===== src/rtl/sort_loader.sv =====
// rtl/sort_loader.sv - packs a serial word stream into the bubble-sorter input array and paces batches
module sort_loader #(
    parameter int DATA_N = 4,
    parameter int DATA_W = 4
) (
    input  logic              clk,
    input  logic              rst_n,
    input  logic              in_vld,
    input  logic [DATA_W-1:0] in_data,
    output logic              in_rdy,
    output logic [DATA_W-1:0] data_in [0:DATA_N-1],
    output logic              start_sort,
    input  logic              out_vld,
    output logic              busy,
    output logic              batch_done
);

    localparam int CNT_W = $clog2(DATA_N + 1);
    localparam logic [CNT_W-1:0] LAST_IDX = CNT_W'(DATA_N - 1);

    typedef enum logic [1:0] {
        FILL  = 2'd0,
        START = 2'd1,
        WAIT  = 2'd2
    } state_t;

    state_t           state;
    logic [CNT_W-1:0] wr_idx;
    logic [CNT_W-1:0] beat_cnt;
    logic             accept;

    // in_rdy is a register, so accept never depends combinationally on in_vld reaching in_rdy
    assign accept = in_vld && in_rdy;

    // batch_done must coincide with the final sorter beat, so it is decoded rather than registered
    assign batch_done = (state == WAIT) && out_vld && (beat_cnt == LAST_IDX);

    // batch sequencer: fill array, pulse start, then hold until the sorter has drained the batch
    always_ff @(posedge clk) begin
        if (!rst_n) begin
            state      <= FILL;
            wr_idx     <= '0;
            beat_cnt   <= '0;
            in_rdy     <= 1'b0;
            start_sort <= 1'b0;
            busy       <= 1'b0;
            for (int i = 0; i < DATA_N; i++) begin
                data_in[i] <= '0;
            end
        end else begin
            case (state)
                FILL: begin
                    in_rdy     <= 1'b1;
                    start_sort <= 1'b0;
                    busy       <= 1'b0;
                    if (accept) begin
                        for (int i = 0; i < DATA_N; i++) begin
                            if (wr_idx == CNT_W'(i)) begin
                                data_in[i] <= in_data;
                            end
                        end
                        if (wr_idx == LAST_IDX) begin
                            wr_idx     <= '0;
                            state      <= START;
                            in_rdy     <= 1'b0;
                            start_sort <= 1'b1;
                            busy       <= 1'b1;
                        end else begin
                            wr_idx <= wr_idx + 1'b1;
                        end
                    end
                end
                START: begin
                    state      <= WAIT;
                    beat_cnt   <= '0;
                    in_rdy     <= 1'b0;
                    start_sort <= 1'b0;
                    busy       <= 1'b1;
                end
                WAIT: begin
                    start_sort <= 1'b0;
                    if (out_vld) begin
                        if (beat_cnt == LAST_IDX) begin
                            beat_cnt <= '0;
                            state    <= FILL;
                            in_rdy   <= 1'b1;
                            busy     <= 1'b0;
                        end else begin
                            beat_cnt <= beat_cnt + 1'b1;
                        end
                    end
                end
                default: begin
                    state      <= FILL;
                    wr_idx     <= '0;
                    beat_cnt   <= '0;
                    in_rdy     <= 1'b0;
                    start_sort <= 1'b0;
                    busy       <= 1'b0;
                end
            endcase
        end
    end

endmodule


===== config.mk =====
export PLATFORM = ihp-sg13g2
export DESIGN_NAME = sort_loader
export DESIGN_NICKNAME = d
export VERILOG_FILES = /design/src/rtl/sort_loader.sv
export SDC_FILE = /design/constraint.sdc
export NUM_CORES = 1
export LEC_CHECK = 0
export BUFFER_PORTS_ARGS = -buffer_cell sg13g2_buf_2
export CORE_UTILIZATION = 48
export CTS_CLUSTER_DIAMETER = 150
export CTS_CLUSTER_SIZE = 8
export DETAILED_ROUTE_END_ITERATION = 12
export PLACE_DENSITY = 0.83
export SLEW_MARGIN = 20
export SYNTH_ARGS = -nofsm -noshare
export SYNTH_HDL_FRONTEND = slang
export SYNTH_SLANG_ARGS = --single-unit

===== constraint.sdc =====
create_clock -name clk -period 0.9 [get_ports clk]
set_input_delay 0.18 -clock clk [delete_from_list [all_inputs] [get_ports clk]]
set_output_delay 0.18 -clock clk [all_outputs]
set_load 0.005 [all_outputs]

* After elaboration in Yosys (flattened, before gate mapping)
Cells that the tools add are included.
Cells by class: bitwise gates (word level) 2, muxes and demuxes 21, reduce and logical (&&, ||, !) cells 15, equality and inequality tests 10, add/sub/neg operators 2
Operators with widths (number):
- $mux W3 | 4
- $pmux W3 S2 | 2
- $reduce_and A3 Y1 | 4
- $eq A3 B2 Y1 const B | 3
- $mux W1 | 8
- $mux W2 | 4
- $reduce_and A2 Y1 | 4
- $add A3 B1 Y3 const B | 2
- $ne A2 B2 Y1 const B | 3
- $pmux W2 S3 | 1
- $reduce_and A4 Y1 | 1
- $eq A3 B1 Y1 const B | 1
- $logic_and A1 B1 Y1 | 3
- $logic_not A3 Y1 | 1
- $pmux W1 S3 | 1
- $eq A2 B1 Y1 const B | 1
- $eq A2 B2 Y1 const B | 1
- $logic_not A2 Y1 | 1
- $ne A2 B1 Y1 const B | 1
- $not A1 Y1 | 2
- $pmux W1 S2 | 1
- $reduce_or A2 Y1 | 1
Storage, ports and cells: bits in registers 27, output and inout port bits 20

* Depth between registers and ports, before layout
Gate-level depths: netlist of run 1.
depth after elaboration 4, gate-level depth with buffers 5, gate-level depth less buffers 4

* Worst setup path after synthesis of run 1
Ideal clock, no wire load.
kind reg-to-reg, start point reg in_rdy, end point reg data_in[11] (netlist bit), setup time 126 ps, setup slack -15 ps, period minus slack after synthesis 915 ps, stages on the path, launching flop included 5, buffers on the path 0, arrival 789 ps, path through dfrbpq_1 -> nand3b_1 -> nor4_2 -> nand2b_1 -> a21oi_1
On the way: cells in the longest elaborated chain, start to end 2
RTL lines:
- start, declared | RTL line 10 | output logic in_rdy,
- start signal, assigned | RTL line 44 | in_rdy <= 1'b0;
- start signal, assigned | RTL line 53 | in_rdy <= 1'b1;
- start signal, assigned | RTL line 65 | in_rdy <= 1'b0;
- $logic_and A1 B1 Y1 | RTL line 33 | assign accept = in_vld && in_rdy;
- $reduce_and A3 Y1 (no source line)
- end signal, assigned by index | RTL line 59 | data_in[i] <= in_data;
- end, declared | RTL line 11 | output logic [DATA_W-1:0] data_in [0:DATA_N-1],
No other way between the ends. A chain may end at the register's enable or synchronous reset.

* Worst setup path after layout of run 1
start point reg state[1], end point reg data_in[0] (netlist bit)
On the way: cells in the longest elaborated chain, start to end 2
RTL lines:
- start, declared | RTL line 27 | state_t state;
- start signal, assigned | RTL line 41 | state <= FILL;
- start signal, assigned | RTL line 64 | state <= START;
- start signal, assigned | RTL line 74 | state <= WAIT;
- $logic_not A2 Y1 | RTL line 51 | case (state)
- $reduce_and A3 Y1 (no source line)
No other way between the ends.

==> results of run 1 <==
## power by group through the flow
stage	combinational, uW	sequential [uW]	clock [uW]
finish	150	1630	404
floorplan	53.4	1670	0
CTS	124	1630	404
global placement	104	1670	0
global route	163	1630	458
detailed placement	107	1670	0
## sequential cells by signal (all words and copies together) (netlist names)
name,count
start_sort,1
wr_idx,3
data_in,16
busy,1
state,2
in_rdy,1
beat_cnt,3
## through the flow
step / power, uW / utilization, %
after floorplan: 1720 / -
after global placement: 1770 / 64.7
after detailed placement: 1780 / 64.7
after CTS: 2160 / 71.6
after global routing: 2250 / 75.8
final: 2190 / 75.8
## layer usage
metal / global-route usage (%) / share of wire (%) / up-vias
Metal5: 0 / 0 / -
Metal4: 0.135 / 5.4 / 0
Metal1: - / - / 633
Metal2: 19.8 / 56 / 620
Metal3: 8.55 / 38 / 65
## logic make-up (layout without fill, tap and decap cells)
group / after synthesis / count (layout) / share of synthesized area, %
xor+xnor: 2 / 2 / 1.27
compound gates: 25 / 25 / 10.7
other cells: 1 / 27 / 0.318
flops: 27 / 27 / 57.9
simple gates: 69 / 69 / 27.5
buf+inv: 8 / 76 / 2.31
## worst paths after layout
| kind | slack [ps] | from | cells after the start | endpoint |
|---|---|---|---|---|
| worst max-delay path | -140 | state[1] | 7 | data_in[0] |
| worst min register to register | 310 | data_in[12] | 2 | data_in[12] |
| worst max register to register | -140 | state[1] | 7 | data_in[0] |
| worst min-delay path | 160 | in_data[0] | 3 | data_in[4] |
## area by class of cell
type                    instances  area, um2  share of cell area (%)
flip-flops and latches         27       1330                    39.8
multi-input cells              96       1040                    31.1
repair buffers                 64        684                    20.5
inverters                       4       27.2                   0.814
tie cells                      27        196                    5.86
clock inverters                 1       5.44                   0.163
clock buffers                   7       59.9                    1.79
## cell usage in the layout, fill, tap and decap left out, types with 5 or more instances in the layout
cell type	n
buf_4	5
nor2_1	6
dfrbpq_2	5
o21ai_1	6
nand2_1	8
buf_1	20
a21oi_1	9
nand3_1	6
buf_8	5
nand2b_1	15
dfrbpq_1	22
a21oi_2	7
buf_2	40
nand2_2	12
tiehi	27
## repair_timing
| action | 4_1_cts | 5_1_grt |
|---|---|---|
| setup buffers | 18 | 8 |
| pin swaps | 13 | 29 |
| hold endpoints to repair | 0 | 0 |
| setup endpoints to repair | 19 | 28 |
| gates resized for setup | 16 | 41 |
## worst max-delay path, cell delays in order, from the launching register on
cell      delay [ps]
dfrbpq_2         210
buf_1             70
nand2b_2         130
buf_1             90
nor4_2           100
buf_4            160
nand2_1           80
a21oi_2           70
==> summary.md, run 1 <==
| Metric | Value |
|---|---|
| Vias in the first global route | `1264` |
| Cells after Synth | `132` |
| Hold Violations, Final | `0` |
| Largest net degree at the start of global routing | `9` |
| Peak Freq | `between 900 and 1000 MHz` |
| Drt via density | `approximately 5.8` |
| Switching Power | `roughly 360 uW` |
| Setup crit end kind | `flip-flop` |
| Global-route wire length before repair | `approximately 8000 um` |
| Metal3 WL | `approximately 2100 um` |
| Status | `finished, violations left` |
| Global route total overflow | `0` |
| Clock Skews | `11.2 ps` |
| H-tree Lvls | `2` |
| CTS root buf | `buf_2` |
| Antenna violations before repair | `0` |
| Syn Area/Cell | `~17 um2` |
| ANT nets after route | `0` |
| Hpwl dp | `3490 um` |
| Top cell type by total area after synthesis | `dfrbpq_1` |
| Slew HR | `90.2%` |
| Synthesis warning total | `1` |
| DR vias | `1318` |
| Mapped cell area | `around 2300 um2` |
| PwrDens | `between 600 and 700 nW/um2` |
| 1st-iter DRT viols | `between 100 and 150` |
| Clock sinks | `27` |
| Placed cell count | `slightly above 200` |
| Initial core utilization | `between 50% and 60%` |
| Register share of total power | `74.6%` |
| Share of post-route cells with drive strength above 1 | `38.9%` |
| Synth-to-layout area growth | `46.4%` |
| Num rows | `17` |
| Final instance area | `approximately 3300 um2` |
| Seq/Total Area, Yosys | `approximately 58%` |
| Hold buffer count at cts | `0` |
| Worst slew pin tran | `between 200 and 250 ps` |
| Final setup violation count | `24` |
| Final Non-Filler Cells | `226` |
| Worst Setup Path Type | `reg -> reg` |
| DRT Metal2 WL | `roughly 3100 um` |
| Sw Share | `between 10% and 20%` |
| Seq cells post-synth | `27` |
| Clk slew on worst S/H paths | `80 ps` |
| Most frequent cell after synthesis | `dfrbpq_1` |
| Clock Latency Late Sink | `220 ps` |
| Max-fanout violation count | `0` |
| RSZ-0062 raised after global routing | `true` |
| Pint | `between 1500 and 2000 uW` |
| # DRC | `0` |
| Netlist cell types | `22` |
| DRT Pass-1 Iters | `4` |
| Worst setup margin | `-145 ps` |
| Most instantiated cells after synthesis | `dfrbpq_1, nand2_1, a21oi_1, nand2b_1, nor2_1` |
| Post-route clock period utilization | `116%` |
| Die Wd | `around 100 um` |
| I/O Buffers | `27` |
| Fill cells | `180` |
| Leakage | `between 0.09 and 0.1 uW` |
| Average wire per standard cell | `approximately 25 um` |
| Die area | `around 11000 um2` |
| Setup tns final | `-2310 ps` |
| Top cell type's share of synthesized area | `between 50% and 60%` |
| Num CTS Buffers | `5` |
| I/O pin count | `28` |
| Area of placed instances | `roughly 2900 um2` |
| DP Worst Slack | `-97.6 ps` |
| NumNets Final | `233` |
| Number of max-cap violations | `0` |
| Total global-route track usage | `around 6.7%` |
| Number of diodes | `0` |
| Min Tclk post-route | `between 1000 and 1500 ps` |
| Worst Path Arrival | `~1100 ps` |
| CORE AREA | `approximately 4400 um2` |
| Clk buf depth | `2` |
| Max VDD drop | `6190 uV` |
| Clock network power share | `18.5%` |
| Top FF cell, synth | `dfrbpq_1` |
| Tap Cells | `0` |
| Die Ht | `~100 um` |
| Violated checks | `setup timing` |
| Final WL | `between 5000 and 6000 um` |
| Worst Path Required | `approximately 990 ps` |
| WHS | `about 160 ps` |
| Worst Path Max Fanout | `8` |
| Routability cong. | `roughly 0.47` |
| Combinational power share | `6.9%` |
| Startpoint types | `flip-flop` |
| CTS tree | `built` |
| Final-report max-slew violation count | `0` |
| Worst hold path type | `in -> reg` |
| Metal4 WL | `around 300 um` |
| Area contributors post-synth | `dfrbpq_1, a21oi_1, nand2_1` |
No activity file was read; power rests on OpenSTA's default activity.
==> run 2, diff against run 1 <==
Settings changed: CTS_BUF_LIST set to sg13g2_buf_4 sg13g2_buf_8 sg13g2_buf_16.
==> summary.md, run 2 (synthesis results as in run 1) <==
| Metric | Value |
|---|---|
| Hold buffer count at cts | `0 (unchanged)` |
| RSZ-0062 raised after global routing | `true` |
| Max stage delay on crit path | `200 ps (about the same)` |
| I/O Buffers | `27 (unchanged)` |
| Worst Path Required | `720 ps (-270 ps)` |
| Critical-path top delay cell | `dfrbpq_2` |
| Largest net degree at the start of global routing | `9 (unchanged)` |
| Vias in the first global route | `1231 (-2.6%)` |
| Final-report max-slew violation count | `0 (unchanged)` |
| PwrDens | `703 nW/um2 (+7.4%)` |
| Fill cells | `198 (+10%)` |
| Most common cell after layout, fill and taps aside | `buf_2` |
| Hpwl dp | `3490 um (unchanged)` |
| Buf/Inv on CP | `3 (unchanged)` |
| Average wire per standard cell | `21.9 um (-12%)` |
| # DRC | `0 (unchanged)` |
| Worst slew pin tran | `230 ps (-16.4 ps)` |
| Worst Path Max Fanout | `2 (-6)` |
| Global-route wire length before repair | `7950 um (-0.10%)` |
| Clock Latency Late Sink | `200 ps (-20 ps)` |
| CTS tree | `built` |
| Clk slew on worst S/H paths | `50 ps (-30 ps)` |
| Crit path cell chain | `buf_8 -> nand4_1 -> buf_2 -> nor3_2 -> buf_2` |
| Antenna violations before repair | `0 (unchanged)` |
| Worst hold path type | `in -> reg` |
| Final WL | `4940 um (-12%)` |
| Clk buf depth | `2 (unchanged)` |
| DR vias | `1231 (-6.6%)` |
| Min Tclk post-route | `1100 ps (+57.8 ps)` |
| Clock Skews | `6.76 ps (-4.43 ps)` |
| Max reg flops | `16 (unchanged)` |
| Final Non-Filler Cells | `226 (unchanged)` |
| Worst setup margin | `-203 ps (-57.8 ps)` |
| Number of diodes | `0 (unchanged)` |
| Startpoint types | `flip-flop` |
| Final instance area | `3220 um2 (-3.7%)` |
| Placed cell count | `202 (unchanged)` |
| CORE AREA | `4410 um2 (unchanged)` |
| Die Ht | `104 um (unchanged)` |
| Die area | `10800 um2 (unchanged)` |
| Max VDD drop | `3980 uV (-36%)` |
| ANT nets after route | `0 (unchanged)` |
| Status | `finished, violations left` |
| Num rows | `17 (unchanged)` |
| Crit path max-delay family | `buffers and inverters` |
| Worst Setup Path Type | `reg -> out` |
| Num CTS Buffers | `5 (unchanged)` |
| Slew HR | `90.8% (+0.65 points)` |
| Post-route clock period utilization | `123% (+6.4 points)` |
| Regs by FF count | `data_in x16, beat_cnt x3, wr_idx x3` |
| I/O pin count | `28 (unchanged)` |
| NumNets Final | `233 (unchanged)` |
| DRT Pass-1 Iters | `4 (unchanged)` |
| Worst Path Arrival | `920 ps (-210 ps)` |
| CTS root buf | `buf_4` |
| Drt via density | `5.45 (-6.6%)` |
| Global route total overflow | `0 (unchanged)` |
| Hold Violations, Final | `0 (unchanged)` |
| DP Worst Slack | `-97.6 ps (unchanged)` |
| Routability cong. | `0.471 (unchanged)` |
| Violated checks | `setup timing` |
| Area of placed instances | `2860 um2 (unchanged)` |
| Share of post-route cells with drive strength above 1 | `30.5% (-8.4 points)` |
| Most frequent cells in the layout | `buf_2, tiehi, dfrbpq_1` |
| Total global-route track usage | `6.91% (+0.17 points)` |
| Max-fanout violation count | `0 (unchanged)` |
| Setup crit end kind | `primary output` |
| Largest Register | `data_in` |
| Peak Freq | `907 MHz (-5.2%)` |
| H-tree Lvls | `2 (unchanged)` |
| Most used cell, CP | `buf_2` |
| Number of max-cap violations | `0 (unchanged)` |
| Clock sinks | `27 (unchanged)` |
| Die Wd | `104 um (unchanged)` |
| Power, Total | `2260 uW (+3.5%)` |
| Final setup violation count | `20 (-17%)` |
| 1st-iter DRT viols | `105 (-23%)` |
| Initial core utilization | `51.7% (unchanged)` |
| Leakage | `0.0944 uW (+2.7%)` |
| Synth-to-layout area growth | `41.0%` |
| Tap Cells | `0 (unchanged)` |
-- run 2: per-layer routing --
layer / track usage [%] / up-vias / wire, um
Metal1: - / 634 / -
Metal2: 20.5 / 554 / 2910
Metal3: 8.48 / 43 / 1880
Metal4: 0.316 / 0 / 148
Metal5: 0 / - / 0
-- run 2: report_power, final --
part | internal (uW) | switching [uW]
logic | 52.8 | 78.2
clock network | 216 | 269
registers | 1640 | 6.78
total | 1910 | 354
-- run 2: stage by stage --
step	util, %	setup TNS (ps)	hold slack [ps]
after global routing	73.0	-2280	169
after CTS	70.3	-423	167
after floorplan	-	0	274
final	73.0	-887	175
after global placement	64.7	-101	276
after detailed placement	64.7	-742	280
-- run 2: repair_timing --
action,CTS,global route
pin swaps,5,7
setup buffers,16,3
resized for setup,6,24
endpoints found under the setup margin,18,28
cloned,0,0
-- run 2: path summary, 6_finish.rpt --
path / from / endpoint / slack (ps) / cells after the start
max: state[1] / batch_done / -200 / 5
min: in_data[0] / data_in[4] / 180 / 3
max reg2reg: state[1] / beat_cnt[2] / -160 / 9
min reg2reg: data_in[14] / data_in[14] / 290 / 2
-- run 2: cell type report --
class                           count  area, um2  area share (%)
Tie cell                           27        196            6.09
Sequential cell                    27       1330            41.3
Clock buffer                        5       72.6            2.25
Multi-Input combinational cell     96        974            30.3
Clock inverter                      3       16.3           0.507
Timing Repair Buffer               64        608            18.9
Inverter                            4       21.8           0.676
-- run 2: worst reg2reg max path, stage delays in order, from the launching register on --
cell and delay (ps):
dfrbpq_2 200, buf_8 70, nand4_1 140, buf_2 140
buf_8 80, buf_1 60, buf_1 60, buf_2 70
buf_1 60, and4_1 70
